[config.mk]
export PLATFORM = asap7
export DESIGN_NAME = crc_serial_engine_flat
export DESIGN_NICKNAME = d
export VERILOG_FILES = /design/src/rtl/crc_serial_engine_if.sv /design/src/rtl/crc_serial_engine.sv /design/src/flat_wrapper.sv
export SDC_FILE = /design/constraint.sdc
export NUM_CORES = 1
export LEC_CHECK = 0
export ABC_AREA = 1
export BUFFER_PORTS_ARGS = -buffer_cell BUFx2_ASAP7_75t_R
export CORE_ASPECT_RATIO = 1.25
export CORE_MARGIN = 1.2
export CORE_UTILIZATION = 30
export CORNER = TC
export CTS_BUF_LIST = BUFx4_ASAP7_75t_R BUFx8_ASAP7_75t_R BUFx16f_ASAP7_75t_R
export CTS_CLUSTER_SIZE = 14
export DETAILED_ROUTE_END_ITERATION = 8
export GPL_TIMING_DRIVEN = 0
export SETUP_SLACK_MARGIN = 30.0
export SLEW_MARGIN = 20
export SYNTH_ARGS = -nofsm -noshare
export SYNTH_HDL_FRONTEND = slang
export SYNTH_SLANG_ARGS = --single-unit
[constraint.sdc]
# times in ps, capacitances in fF
create_clock -name clk -period 450 [get_ports clk]
set_input_delay 135 -clock clk [delete_from_list [all_inputs] [get_ports clk]]
set_output_delay 135 -clock clk [all_outputs]
set_load 1 [all_outputs]
[src/rtl/crc_serial_engine_if.sv]
// Serial CRC engine handshake bundle: control, serial input, serial output and status.
// The master modport drives the engine; the slave modport is the engine itself.
interface crc_serial_engine_if #(
    parameter int unsigned CRC_W = 5,
    parameter int unsigned LEN_W = 14
) ();
    logic             start;
    logic             mode;
    logic [LEN_W-1:0] len;
    logic             s_in;
    logic             s_valid;
    logic             s_out;
    logic             out_valid;
    logic             out_ready;
    logic             busy;
    logic             done;
    logic             crc_ok;
    logic [CRC_W-1:0] crc_val;
    logic             ack;

    modport master (
        output start, mode, len, s_in, s_valid, out_ready, ack,
        input  s_out, out_valid, busy, done, crc_ok, crc_val
    );

    modport slave (
        input  start, mode, len, s_in, s_valid, out_ready, ack,
        output s_out, out_valid, busy, done, crc_ok, crc_val
    );
endinterface

[src/rtl/crc_serial_engine.sv]
// Serial CRC generator/checker, LSB-first payload; GEN appends complemented CRC MSB first,
// CHK absorbs the received CRC and compares the register against the good-packet residue.
module crc_serial_engine #(
    parameter int unsigned      CRC_W   = 5,
    parameter logic [CRC_W-1:0] POLY    = 5'h05,
    parameter logic [CRC_W-1:0] INIT    = '1,
    parameter logic [CRC_W-1:0] RESIDUE = 5'h0C,
    parameter int unsigned      LEN_W   = 14
) (
    input logic                clk,
    input logic                rst,
    crc_serial_engine_if.slave bus
);
    localparam int unsigned IdxW = (CRC_W > 1) ? $clog2(CRC_W) : 1;

    typedef enum logic [2:0] {StIdle, StPayload, StAppend, StRxcrc, StDone} state_e;

    state_e           state_q, state_d;
    logic [LEN_W-1:0] cnt_q, cnt_d;
    logic [LEN_W-1:0] len_q, len_d;
    logic             mode_q, mode_d;
    logic [CRC_W-1:0] crc_q, crc_d;
    logic             crc_ok_q, crc_ok_d;
    logic [CRC_W-1:0] crc_upd;
    logic             fb;
    logic [IdxW-1:0]  bit_idx;

    always_comb begin
        fb      = crc_q[CRC_W-1] ^ bus.s_in;
        crc_upd = {crc_q[CRC_W-2:0], 1'b0} ^ (fb ? POLY : '0);
        // During APPEND cnt never exceeds CRC_W-1, so the low bits suffice as an index.
        bit_idx = IdxW'(CRC_W - 1) - cnt_q[IdxW-1:0];
    end

    always_comb begin
        state_d  = state_q;
        cnt_d    = cnt_q;
        len_d    = len_q;
        mode_d   = mode_q;
        crc_d    = crc_q;
        crc_ok_d = crc_ok_q;
        unique case (state_q)
            StIdle: begin
                if (bus.start) begin
                    crc_d    = INIT;
                    cnt_d    = '0;
                    mode_d   = bus.mode;
                    len_d    = bus.len;
                    crc_ok_d = 1'b0;
                    if (bus.len != '0) state_d = StPayload;
                    else               state_d = bus.mode ? StRxcrc : StAppend;
                end
            end
            StPayload: begin
                if (bus.s_valid) begin
                    crc_d = crc_upd;
                    if (cnt_q == len_q - LEN_W'(1)) begin
                        cnt_d   = '0;
                        state_d = mode_q ? StRxcrc : StAppend;
                    end else begin
                        cnt_d = cnt_q + LEN_W'(1);
                    end
                end
            end
            StAppend: begin
                if (bus.out_ready) begin
                    if (cnt_q == LEN_W'(CRC_W - 1)) begin
                        cnt_d   = '0;
                        state_d = StDone;
                    end else begin
                        cnt_d = cnt_q + LEN_W'(1);
                    end
                end
            end
            StRxcrc: begin
                if (bus.s_valid) begin
                    crc_d = crc_upd;
                    if (cnt_q == LEN_W'(CRC_W - 1)) begin
                        cnt_d    = '0;
                        crc_ok_d = (crc_upd == RESIDUE);
                        state_d  = StDone;
                    end else begin
                        cnt_d = cnt_q + LEN_W'(1);
                    end
                end
            end
            StDone: begin
                if (bus.ack) begin
                    crc_ok_d = 1'b0;
                    state_d  = StIdle;
                end
            end
            default: state_d = StIdle;
        endcase
    end

    always_ff @(posedge clk) begin
        if (rst) begin
            state_q  <= StIdle;
            cnt_q    <= '0;
            len_q    <= '0;
            mode_q   <= 1'b0;
            crc_q    <= INIT;
            crc_ok_q <= 1'b0;
        end else begin
            state_q  <= state_d;
            cnt_q    <= cnt_d;
            len_q    <= len_d;
            mode_q   <= mode_d;
            crc_q    <= crc_d;
            crc_ok_q <= crc_ok_d;
        end
    end

    assign bus.out_valid = (state_q == StAppend);
    assign bus.s_out     = (state_q == StAppend) ? ~crc_q[bit_idx] : 1'b0;
    assign bus.busy      = (state_q != StIdle);
    assign bus.done      = (state_q == StDone);
    assign bus.crc_ok    = crc_ok_q;
    assign bus.crc_val   = crc_q;
endmodule

[src/flat_wrapper.sv]
// flat-port wrapper written by rule: the top's interface ports become plain ports
module crc_serial_engine_flat 
#(
    parameter int unsigned      CRC_W   = 5,
    parameter logic [CRC_W-1:0] POLY    = 5'h05,
    parameter logic [CRC_W-1:0] INIT    = '1,
    parameter logic [CRC_W-1:0] RESIDUE = 5'h0C,
    parameter int unsigned      LEN_W   = 14
)
  (clk, rst, bus_start, bus_mode, bus_len, bus_s_in, bus_s_valid, bus_out_ready, bus_ack, bus_s_out, bus_out_valid, bus_busy, bus_done, bus_crc_ok, bus_crc_val);
  crc_serial_engine_if #(.CRC_W(CRC_W), .LEN_W(LEN_W)) bus_i ();
  input logic clk;
  input logic rst;
  input wire logic [$bits(bus_i.start)-1:0] bus_start;
  input wire logic [$bits(bus_i.mode)-1:0] bus_mode;
  input wire logic [$bits(bus_i.len)-1:0] bus_len;
  input wire logic [$bits(bus_i.s_in)-1:0] bus_s_in;
  input wire logic [$bits(bus_i.s_valid)-1:0] bus_s_valid;
  input wire logic [$bits(bus_i.out_ready)-1:0] bus_out_ready;
  input wire logic [$bits(bus_i.ack)-1:0] bus_ack;
  output wire logic [$bits(bus_i.s_out)-1:0] bus_s_out;
  output wire logic [$bits(bus_i.out_valid)-1:0] bus_out_valid;
  output wire logic [$bits(bus_i.busy)-1:0] bus_busy;
  output wire logic [$bits(bus_i.done)-1:0] bus_done;
  output wire logic [$bits(bus_i.crc_ok)-1:0] bus_crc_ok;
  output wire logic [$bits(bus_i.crc_val)-1:0] bus_crc_val;
  assign bus_i.start = bus_start;
  assign bus_i.mode = bus_mode;
  assign bus_i.len = bus_len;
  assign bus_i.s_in = bus_s_in;
  assign bus_i.s_valid = bus_s_valid;
  assign bus_i.out_ready = bus_out_ready;
  assign bus_i.ack = bus_ack;
  assign bus_s_out = bus_i.s_out;
  assign bus_out_valid = bus_i.out_valid;
  assign bus_busy = bus_i.busy;
  assign bus_done = bus_i.done;
  assign bus_crc_ok = bus_i.crc_ok;
  assign bus_crc_val = bus_i.crc_val;
  crc_serial_engine #(.CRC_W(CRC_W), .POLY(POLY), .INIT(INIT), .RESIDUE(RESIDUE), .LEN_W(LEN_W)) u_core (.clk(clk), .rst(rst), .bus(bus_i));
endmodule
==> results, run 1 <==
- For this run, the number of Yosys warnings is 1.
- The routed layout has between 3k and 4k vias.
- The hold-fix buffer count after cts is 0.
- The flow ran to the end, and the final reports show no timing, DRC or antenna violations.
- The placed wire-length estimate after detailed placement is 775.7 um.
- The overall overflow remaining after global route is 0.
- After Yosys synthesis, XOR and XNOR cells account for approximately 6.4% of the synthesized area.
- The die is 13.37 um wide.
- VDD sags by at most 2.066 mV.
- Of all nets on the critical path, the largest fanout is 6.
- After detailed routing, the average wire length per cell comes to 1.745 um.
- Of the available clock period, the critical path in the final layout requires 91.02%.
- The number of distinct library cells after synthesis is 30.
- After detailed routing, the wire length on M2 is 342 um.
- Summing the sequential cell areas from Yosys gives 24.56% of the chip area.
- The detail route stage leaves a number of antenna-violating nets equal to 0.
- The synthesized instance count is ~400.
- Routability-driven placement finished with a final weighted congestion of 0.5497.
- From synthesis to final layout, the design area changed by 13.41%.
- The startpoint kind of the worst setup timing path is a register.
- The top layer used by detailed routing is M5.
- Summed over all instances, the cell type with the most area after synthesis is DFFHQNx1.
- The synthesized design devotes to its leading area cell type roughly a quarter of total area.
- The post-route worst setup slack is 40.39 ps.
- The number of violations reported at the end of detailed-routing iteration 0 is 60.
- The H-tree level count is 2.
- The final critical path time including I/O delays and setup is 409.6 ps.
- The share of post-route cells with drive strength above 1 is 27.02%.
- For the final routed database, the setup TNS stands at 0 ps.
- The aggregate routed wire length is 930 um.
- In the detailed route, the total length drawn on M3 is between 500 and 600 um.
- The die is 16.11 um tall.
- The synthesized netlist devotes 41.13% of its cell area to simple gates.
- The adder-cell share of the synthesized area is 0%.
- The critical path required time is 315 ps.
- The floorplan row count is 50.
- In this run the power density over the cells is 10710 nW/um^2.
- The number of inserted filler cells in the final layout is 730.
- The clock tree buffer depth is 2.
- The full die area is 215.4 sq um.
- After detailed routing, the number of vias per cell comes to 6.028.
- The setup violation total in the final timing report is 0.
- Across the run, the number of max-cap violations was 0.
- The min-delay analysis places its worst path in the category register to register.
- The worst setup path is captured at a primary output.
- The synthesized netlist devotes 19.45% of its cell area to compound gates.
- TritonCTS built the clock tree.
- The synthesis-stage register bit count is 38.
- The worst-case register-to-register setup slack is 63 ps.
- In the final layout, flip-flops and latches occupy 11.11 sq um.
- The average instance area after synthesis is 0.1148 sq um.
- For this configuration, the core starts out at a cell density of 30.64%.
- When the netlist entered floorplanning its net count stood at about 420.
- The type of the worst setup path is register to primary output.
- The number of sinks driven by the clock tree is 38.
- The maximum clock skew at final layout is 3.391 ps.
- The worst setup timing slack at the placement stage is 54.82 ps.
- The clock buffer count from CTS is 5.
- The slew at the pin with the worst max-slew slack is 101.7 ps.
- The arrival time at the worst endpoint is 275 ps.
- The placeable core region is 147.3 sq um.
- The first global-routing pass estimated about 1500 um of wire.
- The number of global-route vias before repair is 3217.
- Port buffering added 31 buffers.
- The net count of the finished layout is 454.
- The library cell used as clock root buffer is BUFx4.
- Clock latency on the worst-skew pair, taken at its later pin, is about 57 ps.
- The final max-slew violation count is 0.
- The max-slew headroom at the worst pin is 68.22%.
- For this run, the total global-route usage over all layers was measured as 5.320%.
- In this run the count of I/O pins placed on the die edge is 32.
- In the detailed route, the total length drawn on M4 is 45 um.
- After synthesis, the cell types taking the most area are DFFHQNx1 (25%), NAND2x1 (16%), AOI21x1 (6.7%).
- For this run, the detailed router's first-pass iteration total came to 4.
- The highest attainable clock frequency is between 2000 and 2500 MHz.
- The total count of hold-check failures in the final report came to 0.
- The maximum number of pins on one net before global-route repair is 14.
- The number of antenna diodes in the final layout is 0.
- The static leakage is 41.34 nW.
- In the final layout, the multi-input gates occupy between 30 and 40 sq um.
- Setup repair after global routing left no endpoint under its margin.
- The area of the mapped netlist is 45.13 sq um.
- After synthesis, the largest family of logic cells by area is simple AND/OR/NAND/NOR gates.
- Clock-pin slew was measured on the worst setup and hold paths at about 25 ps.
- The total DRC errors in the routed layout is 0.
[cell families (layout without fill, tap and decap cells)]
family | after synthesis | after routing
simple gates | 184 | 184
compound gates | 79 | 79
flops | 38 | 38
xor+xnor | 18 | 18
buf+inv | 74 | 114
[per-stage QoR]
step | util [%] | total power, mW | instance area (sq um) | std cells | hold slack [ps]
4_1_cts | 34.68 | 0.5516 | 51.07 | 532 | 67.49
3_3_place_gp | 34.16 | 0.4889 | 50.30 | 524 | 67.85
2_1_floorplan | - | 0.4496 | 45.13 | 393 | 68.13
6_report | 34.75 | 0.5482 | 51.18 | 533 | 66.99
3_5_place_dp | 34.16 | 0.4916 | 50.30 | 524 | 67.42
5_1_grt | 34.75 | 0.5719 | 51.18 | 533 | 72.61
[cell type report]
cell class,count,area share (%)
Clock inverter,3,0.4843
Buffer,10,1.852
Clock buffer,5,0.9972
Sequential cell,38,21.71
Tap cell,100,5.698
Inverter,64,5.613
Multi-Input combinational cell,281,59.06
Timing Repair Buffer,32,4.587
[power by group]
part	switching [mW]	leakage, nW	internal (mW)
registers	0.0222	8.53	0.127
clock network	0.0386	0.878	0.0234
logic	0.208	31.9	0.128
total	0.269	41.3	0.279
[path summary, 6_finish.rpt]
check	from	to	depth (start not counted)
max reg2reg	u_core.len_q[2]	u_core.cnt_q[0]	12
min reg2reg	u_core.bus.crc_ok	u_core.bus.crc_ok	2
min	u_core.bus.crc_ok	u_core.bus.crc_ok	2
max	u_core.cnt_q[0]	bus_s_out	6
[routing by layer]
layer	GRT usage [%]	up-vias
M7	0	-
M6	0	0
M5	1.650	0
M4	1.190	25
M3	12.25	114
M2	10.38	1727
M1	-	1347
[worst max-delay path: stages, from the launching register on]
cell,delay (ps)
DFFHQNx2,73
AND2x2,28
INVx1,15
AO21x1,23
OA211x2,34
OA21x2,24
BUFx2,19
[cell usage after synthesis, drive strengths merged]
master  instances
INV            64
OR4             4
OA21            5
NAND2          90
OAI21          14
NOR3            5
AO21           14
NOR2           32
XOR2           13
AND4            2
AOI21          26
DFFHQN         38
XNOR2           5
OAI22           1
AO22            1
AND2            9
OR3             6
OR2             3
AND5            2
AND3           11
OA211          16
NAND3          18
OR5             2
AO32            2
BUF            10
[placed cells by master, fill, tap and decap left out, types with 2 or more instances in the layout]
cell / n
AND2x2: 9
AND3x1: 11
AND4x1: 2
AND5x1: 2
AO21x1: 14
AO32x1: 2
AOI21x1: 26
BUFx2: 38
BUFx4: 5
BUFx6f: 3
DFFHQNx1: 36
DFFHQNx2: 2
INVx1: 60
INVx2: 3
INVx3: 3
NAND2x1: 82
NAND2x2: 8
NAND3x1: 18
NOR2x1: 30
NOR2x2: 2
NOR3x1: 5
OA211x2: 16
OA21x2: 5
OAI21x1: 14
OR2x2: 3
OR3x1: 6
OR4x1: 4
OR5x1: 2
XNOR2x2: 5
XOR2x2: 13
[sequential cells by signal (all words and copies together) (netlist names)]
name / flops
u_core.mode_q: 1
u_core.bus.crc_ok: 1
u_core.cnt_q: 14
u_core.bus.crc_val: 5
u_core.len_q: 14
u_core.state_q: 3
[repair_timing]
action                     CTS  global route
setup endpoints to repair    1             1
setup buffers                0             1
gates resized for setup      1             1
No activity file was read; power rests on OpenSTA's default activity.
==> inputs of run 2 (changes only) <==
--- a/config.mk
+++ b/config.mk
@@ -5,7 +5,6 @@
 export SDC_FILE = /design/constraint.sdc
 export NUM_CORES = 1
 export LEC_CHECK = 0
-export ABC_AREA = 1
 export BUFFER_PORTS_ARGS = -buffer_cell BUFx2_ASAP7_75t_R
 export CORE_ASPECT_RATIO = 1.25
 export CORE_MARGIN = 1.2
==> run 2 against run 1 <==
  * Utilization rose by 1.3 points
  * Global-route usage barely moved
  * Combinational power fell by 20%
  * Clock skew rose by 0.62 ps
  * Critical path depth rose by 1
  * Design area fell by 18%
  * Final cell count fell by 21%
  * Sequential power fell by 3%
  * Fmax rose by 0.72%
  * Critical endpoint unchanged
  * Largest cell class unchanged
==> results, run 2 <==
- The library cell used as clock root buffer is BUFx4.
- The proportion of total power due to net switching was 38.97% (-10 points).
- On the critical path, the stage with the largest delay is an instance of DFFHQNx1.
- The placeable core region is 116.1 sq um (-21%).
- The startpoint kind of the worst setup timing path is a register.
- The number of top-level pins is 32 (unchanged).
- The setup violation total in the final timing report is 0 (unchanged).
- The endpoint identified for the worst register-to-register timing path is u_core.cnt_q[13].
- The post-route setup TNS came to 0 ps (unchanged).
- The global-route total usage across every layer is 5.345% (+0.025 points).
- The latest clock arrival within the worst-skew pair came to 57 ps (about the same).
- The critical-path maximum fanout is 8 (+2).
- The final clock period utilization by the worst path is 90.38% (-0.65 points).
- The share of total power in the clock network is 13.6% (+2.3 points).
- The most used flip-flop cell after synthesis is DFFHQNx1.
- The static leakage is 36.01 nW (-13%).
- Walking the worst path, the cells encountered are BUFx2 > AND2x2 > AO21x1 > AND2x2 > AO221x1 > AND2x2 > BUFx2.
- The internal power consumption is 0.2928 mW (+4.8%).
- The remaining antenna violation count was 0 (unchanged).
- The clock buffer count from CTS is 5 (unchanged).
- The share of power burned in combinational logic is 56.0% (-5.4 points).
- The H-tree level count came to 2 (unchanged).
- The critical path required time came to 315 ps (about the same).
- The arrival time at the worst endpoint is 272 ps (-3 ps).
- Setup repair after global routing left no endpoint under its margin.
- The count of vias placed by the detailed router is 2754 (-14%).
- The synthesis-stage register bit count was 38 (unchanged).
- The total count of hold-check failures in the final report is 0 (unchanged).
- The average instance area after synthesis is 0.1223 sq um (+6.5%).
- The number of distinct library cells after synthesis is 34 (+13%).
- The floorplan row count is 44 (-12%).
- The maximum vdd drop is 2.460 mV (+19%).
- The post-route worst setup slack is 43.31 ps (+2.913 ps).
- The largest stage delay on the critical path is 50 ps (-23 ps).
- The hold-fix buffer count after cts is 0 (unchanged).
- STA classifies the critical path endpoint as a primary output.
- The wire length of the first global-routing pass is 1250 um (-16%).
- The share of the synthesized area in the top cell type is 30.62% (+6.1 points).
- The slew at the pin with the worst max-slew slack came to 96.42 ps (-5.275 ps).
- The clock tree buffer depth is 2 (unchanged).
- The number of global-route vias before repair is 2687 (-16%).
- The maximum clock skew at final layout is 4.012 ps (+0.6219 ps).
- The TritonCTS clock tree is built.
- The area of the mapped netlist was 36.19 sq um (-20%).
- The min-delay analysis places its worst path in the category register to register.
- In the post-synthesis netlist, the biggest area contributors are DFFHQNx1 (31%), AO21x1 (6.3%), NAND2x1 (6.3%).
- The starting utilization of the core area is 31.17% (+0.52 points).
- The share of the core filled with cells is 36.06% (+1.3 points).
- The worst setup timing slack at the placement stage is 50.65 ps (-4.167 ps).
- The width of the chip was 12.22 um (-8.6%).
- The final max-slew violation count is 0 (unchanged).
- The synthesized instance count was 296 (-25%).
- The sequential share of the synthesized area is 30.62% (+6.1 points).
- The type of the worst setup path is register to primary output.
- The final critical path time including I/O delays and setup came to 406.7 ps (-2.913 ps).
- The routed via count divided by cell count is 6.511 (+8.0%).
- The async set or reset register ratio after synthesis was 0% (unchanged).
- The most critical setup path has its startpoint at u_core.cnt_q[1].
- The count of port buffers added during placement is 31 (unchanged).
- The critical path ends at bus_s_out.
- Among cell families on the critical path, the largest total delay comes from simple AND/OR/NAND/NOR gates.
- The max-capacitance violation count is 0 (unchanged).
- The cell depth of the worst flop-to-flop path is 11 (-1).
- The flow ran to the end, and the final reports show no timing, DRC or antenna violations.
- The count of TritonRoute iterations in the first routing pass is 3 (-1).
- The switching power summed over all nets is 0.1870 mW (-30%).
- The max-slew headroom at the worst pin is 69.87% (+1.6 points).
- The diode insertion count for antenna repair is 0 (unchanged).
- The placed wire-length estimate after detailed placement came to 605.3 um (-22%).
- The weighted congestion reported at the end of routability-driven placement came to 0.5334 (-3.0%).
- Among the stages of the critical path, the cell type that occurs most often is AND2x2.
- The total DRC errors in the routed layout came to 0 (unchanged).
- The depth of the critical timing path with buffers and inverters included is 7 (+1).
- The count of buffer and inverter cells on the critical path was 2 (unchanged).
- The startpoint of the worst-slack reg-to-reg timing path is u_core.len_q[1].
- The clock edge transition at the registers on the reported setup and hold paths is 23 ps (-2 ps).
- The count of yosys warnings during synthesis is 1 (unchanged).
- Compared with the post-synthesis result, the final layout area differs by 15.71%.
- The power per standard cell area is 11460 nW/um^2 (+7.0%).
- The share of post-route cells with drive strength above 1 is 35.22% (+8.2 points).
- The M3 routed wirelength was 395 um (-23%).
- The commonest cells after synthesis are INVx1 (39), DFFHQNx1 (38), AO21x1 (26), NAND2x1 (26), OA211x2 (19).
- The worst-case register-to-register setup slack was 44 ps (-20 ps).
- Leaving out fill and tap cells, the most frequent cells in the layout are BUFx2 (41), INVx1 (38), DFFHQNx1 (38).
- The full die area is 179.4 sq um (-17%).
- The part of the power in registers is 30.4% (+3.1 points).
- The post-layout net count is 356 (-22%).
- The M4 wirelength from detailed routing is 40 um (-11%).
- The routed length on M2 is 312 um (-8.8%).
- The highest attainable clock frequency is 2459 MHz (+0.72%).
- The synthesized net count was 318 (-23%).
- The largest total area in the synthesized netlist belongs to DFFHQNx1.
- The y dimension of the die is 14.68 um (-8.9%).
- The number of violations reported at the end of detailed-routing iteration 0 was 62 (+3.3%).
- The maximum number of pins on one net before global-route repair is 12 (-2).
- The library cell used most frequently in the layout, excluding fill and tap cells, is BUFx2.
- The number of sinks driven by the clock tree is 38 (unchanged).
- The overall overflow remaining after global route was 0 (unchanged).
- The per-cell routed wire length was 1.823 um (+4.5%).
- The aggregate routed wire length came to 771 um (-17%).
- The most common cell in the synthesized netlist is INVx1.
==> run 2: layout make-up <==
cell class,instances,area [sq um]
multi-input combinational,204,22.03
clock buffer,7,0.7873
buffer,15,1.371
inverter,39,1.720
clock inverter,1,0.05832
sequential,38,11.08
timing repair buffer,31,2.260
tap,88,2.566
fill,614,74.24
==> run 2: per-layer routing <==
metal,GRT usage [%],up-vias,part of all wire (%)
M4,1.664,20,5.2
M1,-,1128,-
M3,11.52,106,51
M5,1.672,0,2.9
M2,10.87,1500,40
M6,0,0,0
M7,0,-,0
==> run 2: cells by family (layout without fill, tap and decap cells) <==
group	after synthesis	count (layout)	synth area share (%)
buf+inv	54	93	8.501
compound gates	78	78	24.46
simple gates	108	108	28.40
xor+xnor	18	18	8.018
flops	38	38	30.62
==> run 2: power by group through the flow <==
stage	sequential, mW	combinational (mW)	clock [mW]
after floorplan	0.148	0.234	0
after global placement	0.150	0.267	0
after detailed placement	0.150	0.268	0
after CTS	0.146	0.269	0.0664
after global routing	0.147	0.282	0.0698
final	0.146	0.269	0.0654
==> run 2: stage by stage <==
stage,instance area (sq um),hold WS (ps),total power [mW],std cells
after floorplan,36.19,70.20,0.3826,296
after global placement,41.01,72.14,0.4171,415
after detailed placement,41.01,73.01,0.4189,415
after CTS,41.86,73.30,0.4816,423
after global routing,41.87,76.99,0.4988,423
final,41.87,73.07,0.4798,423
==> run 2: tightest hold or removal path, cell delays in order, from the launching register on <==
cell	delay [ps]
DFFHQNx1	56
AOI21x1	10
OA21x2	23
==> run 2: repair_timing <==
action                     CTS  global route
resized for setup            0             1
setup endpoints to repair    0             1
setup buffers                0             0
==> run 2: worst min-delay path by stage <==
stage          slack [ps]                    end  cells past startpoint             startpoint
2_1_floorplan          70  u_core.bus.crc_val[1]                      2  u_core.bus.crc_val[1]
3_3_place_gp           72      u_core.bus.crc_ok                      2      u_core.bus.crc_ok
3_5_place_dp           73      u_core.bus.crc_ok                      2      u_core.bus.crc_ok
4_1_cts                73      u_core.bus.crc_ok                      2      u_core.bus.crc_ok
5_1_grt                77  u_core.bus.crc_val[1]                      2  u_core.bus.crc_val[1]
6_report               73      u_core.bus.crc_ok                      2      u_core.bus.crc_ok
==> inputs of run 3 (changes only) <==
--- a/config.mk
+++ b/config.mk
@@ -6,6 +6,8 @@
 export NUM_CORES = 1
 export LEC_CHECK = 0
 export BUFFER_PORTS_ARGS = -buffer_cell BUFx2_ASAP7_75t_R
+export CELL_PAD_IN_SITES_DETAIL_PLACEMENT = 0
+export CELL_PAD_IN_SITES_GLOBAL_PLACEMENT = 1
 export CORE_ASPECT_RATIO = 1.25
 export CORE_MARGIN = 1.2
 export CORE_UTILIZATION = 30
@@ -13,7 +15,7 @@
 export CTS_BUF_LIST = BUFx4_ASAP7_75t_R BUFx8_ASAP7_75t_R BUFx16f_ASAP7_75t_R
 export CTS_CLUSTER_SIZE = 14
 export DETAILED_ROUTE_END_ITERATION = 8
-export GPL_TIMING_DRIVEN = 0
+export PLACE_DENSITY_LB_ADDON = 0.1
 export SETUP_SLACK_MARGIN = 30.0
 export SLEW_MARGIN = 20
 export SYNTH_ARGS = -nofsm -noshare
==> run 3 against run 2 <==
  * Clock skew grew 0.24 ps
  * Hold slack gained 0.92 ps
  * Sequential power is essentially flat
  * Power grew 0.15%
  * Critical path depth grew 3
  * Routed wire length grew 11%
  * Design area grew 1.1%
  * Sequential cell count is the same
  * Largest cell class unchanged
  * Largest power group unchanged
==> results, run 3 (synthesis gave the netlist of run 2 again) <==
- The number of global-route vias before repair came to 2605 (-3.1%).
- The number of sinks driven by the clock tree is 38 (unchanged).
- The final clock period utilization by the worst path is 90.59% (+0.22 points).
- The maximum number of pins on one net before global-route repair is 27 (+15).
- The per-cell routed wire length is 1.986 um (+9.0%).
- The count of port buffers added during placement is 31 (unchanged).
- The worst register-to-register path ends at u_core.cnt_q[11].
- The power after layout was 0.4805 mW (+0.15%).
- The number of top-level pins is 32 (unchanged).
- The clock tree buffer depth was 2 (unchanged).
- The slew at the pin with the worst max-slew slack is 98.68 ps (+2.254 ps).
- The area occupied by multi-input gates is 22.03 sq um (unchanged).
- The max-capacitance violation count was 0 (unchanged).
- The count of TritonRoute iterations in the first routing pass is 3 (unchanged).
- The maximum vdd drop is 2.441 mV (-0.76%).
- The placed wire-length estimate after detailed placement is 659.2 um (+8.9%).
- The latest clock arrival within the worst-skew pair is 59 ps (+2 ps).
- The cell depth of the worst flop-to-flop path came to 10 (-1).
- The weighted congestion reported at the end of routability-driven placement was 0.5342 (+0.15%).
- The full die area is 179.4 sq um (unchanged).
- The post-route setup TNS is 0 ps (unchanged).
- The final max-slew violation count is 0 (unchanged).
- The storage element area was 11.10 sq um (+0.13%).
- The largest stage delay on the critical path is 65 ps (+15 ps).
- The starting utilization of the core area is 31.17% (unchanged).
- The setup violation total in the final timing report came to 0 (unchanged).
- The width of the chip was 12.22 um (unchanged).
- The y dimension of the die is 14.68 um (unchanged).
- The clock edge transition at the registers on the reported setup and hold paths is 26 ps (+3 ps).
- The clock buffer count from CTS is 5 (unchanged).
- The post-layout net count is 362 (+1.7%).
- The worst hold path class is register to register.
- The aggregate routed wire length is 852 um (+11%).
- The count of buffer and inverter cells on the critical path is 2 (unchanged).
- The max-slew headroom at the worst pin is 69.16% (-0.70 points).
- The critical path is of the register to register type.
- The global-route total usage across every layer is 5.865% (+0.52 points).
- The remaining antenna violation count came to 0 (unchanged).
- The worst-case register-to-register setup slack was 42 ps (about the same).
- Relative to the synthesized area, the layout overhead comes to 17.00%.
- The power per standard cell area is 11350 nW/um^2 (-0.95%).
- The arrival time at the worst endpoint came to 462 ps (+190 ps).
- The final standard cell count with taps included and fillers excluded was 429 (+1.4%).
- TritonCTS built the clock tree.
- The startpoint kind of the worst setup timing path is a register.
- The worst setup path startpoint is u_core.len_q[0].
- The total count of hold-check failures in the final report was 0 (unchanged).
- The commonest non-fill, non-tap cell in the layout is INVx1.
- The diode insertion count for antenna repair came to 0 (unchanged).
- The H-tree level count is 2 (unchanged).
- The number of inserted filler cells in the final layout is 611 (-0.49%).
- Setup repair after global routing left no endpoint under its margin.
- The number of placed instances, taps included is 417 (+0.48%).
- The placeable core region came to 116.1 sq um (unchanged).
- The total DRC errors in the routed layout is 0 (unchanged).
- In the layout the commonest cells are INVx1 (38), DFFHQNx1 (37), BUFx2 (31).
- The depth of the critical timing path with buffers and inverters included is 10 (+3).
- The critical path required time is 504 ps (+189 ps).
- The wire length of the first global-routing pass came to 1321 um (+5.7%).
- The library cell used as clock root buffer is BUFx4.
- The share of post-route cells with drive strength above 1 was 36.66% (+1.4 points).
- The flow ran to the end, and the final reports show no timing, DRC or antenna violations.
- The static leakage is 37.40 nW (+3.9%).
- The routed via count divided by cell count was 6.545 (+0.53%).
- The end point of the critical path is u_core.cnt_q[11].
- The floorplan row count is 44 (unchanged).
- The highest attainable clock frequency is 2453 MHz (-0.24%).
- The library cell contributing the largest single delay on the critical path is DFFHQNx1.
- The critical-path maximum fanout is 13 (+5).
- The maximum clock skew at final layout is 4.248 ps (+0.2352 ps).
- The number of violations reported at the end of detailed-routing iteration 0 is 60 (-3.2%).
- The worst setup path is captured at a register.
- The worst register-to-register path begins at u_core.len_q[0].
- The hold-fix buffer count after cts is 0 (unchanged).
- The final critical path time including I/O delays and setup is 407.7 ps (+0.9698 ps).
- The count of vias placed by the detailed router is 2808 (+2.0%).
- The overall overflow remaining after global route came to 0 (unchanged).
- Traced cell by cell, the critical path runs through AND4x1 > BUFx3 > NAND2x2 > OR3x1 > AO221x1 > OR5x1 > AND5x2 > BUFx3 > AND3x1 > AO221x1.
- In this design, the largest share of critical-path delay is due to simple AND/OR/NAND/NOR gates.
run 3: changes by cell type in the layout (fill, tap and decap cells not counted):
cell,previous run,this run
BUFx4f,1,0
DFFHQNx1,38,37
INVx3,0,2
INVx2,2,1
BUFx4,6,5
BUFx2,41,31
BUFx3,1,21
DFFHQNx2,0,1
BUFx6f,3,0
run 3: worst reg2reg max path, stage delays in order (launching register included):
cell      delay, ps
DFFHQNx1         65
AND4x1           42
BUFx3            33
NAND2x2          14
OR3x1            28
AO221x1          32
OR5x1            59
AND5x2           42
BUFx3            37
AND3x1           21
AO221x1          30
run 3: timing repair:
action / 4_1_cts / 5_1_grt
pin swaps: 0 / 1
endpoints found under the setup margin: 1 / 6
setup buffers: 0 / 4
gates cloned: 0 / 0
resized for setup: 2 / 0
run 3: metrics by stage:
| step | setup WS [ps] | instance area (sq um) | hold slack (ps) | utilization (%) |
|---|---|---|---|---|
| floorplan | 73.91 | 36.19 | 70.20 | - |
| global placement | 39.05 | 41.13 | 72.61 | 35.42 |
| detailed placement | 36.79 | 41.13 | 72.78 | 35.42 |
| CTS | 35.22 | 41.99 | 74.13 | 36.16 |
| global route | 30.35 | 42.34 | 75.44 | 36.46 |
| finish | 42.34 | 42.34 | 73.99 | 36.46 |
run 3: final cells by class:
cell class,count,share of cell area [%]
Inverter,39,4.063
Clock inverter,2,0.3444
Tap cell,88,6.061
Multi-Input combinational cell,204,52.03
Sequential cell,38,26.21
Clock buffer,6,1.618
Timing Repair Buffer,52,9.676
run 3: routing by layer:
layer / wire length [um] / GRT usage (%) / part of all wire [%]
M7: 0 / 0 / 0
M5: 28 / 1.879 / 3.3
M6: 0 / 0 / 0
M2: 372 / 13.35 / 44
M4: 44 / 1.664 / 5.2
M3: 407 / 11.54 / 48
run 3: power breakdown:
group	internal [mW]	switching [mW]	leakage (nW)	total (mW)
registers	0.130	0.0195	8.46	0.149
logic	0.130	0.135	27.9	0.264
clock network	0.0294	0.0376	0.989	0.0670
run 3: worst min-delay path by stage:
stage	startpoint	to	slack, ps	depth (start not counted)
after detailed placement	u_core.bus.crc_ok	u_core.bus.crc_ok	73	2
after floorplan	u_core.bus.crc_val[1]	u_core.bus.crc_val[1]	70	2
after global placement	u_core.bus.crc_ok	u_core.bus.crc_ok	73	2
final	u_core.bus.crc_val[1]	u_core.bus.crc_val[1]	74	2
after global routing	u_core.bus.crc_ok	u_core.bus.crc_ok	75	2
after CTS	u_core.bus.crc_ok	u_core.bus.crc_ok	74	2
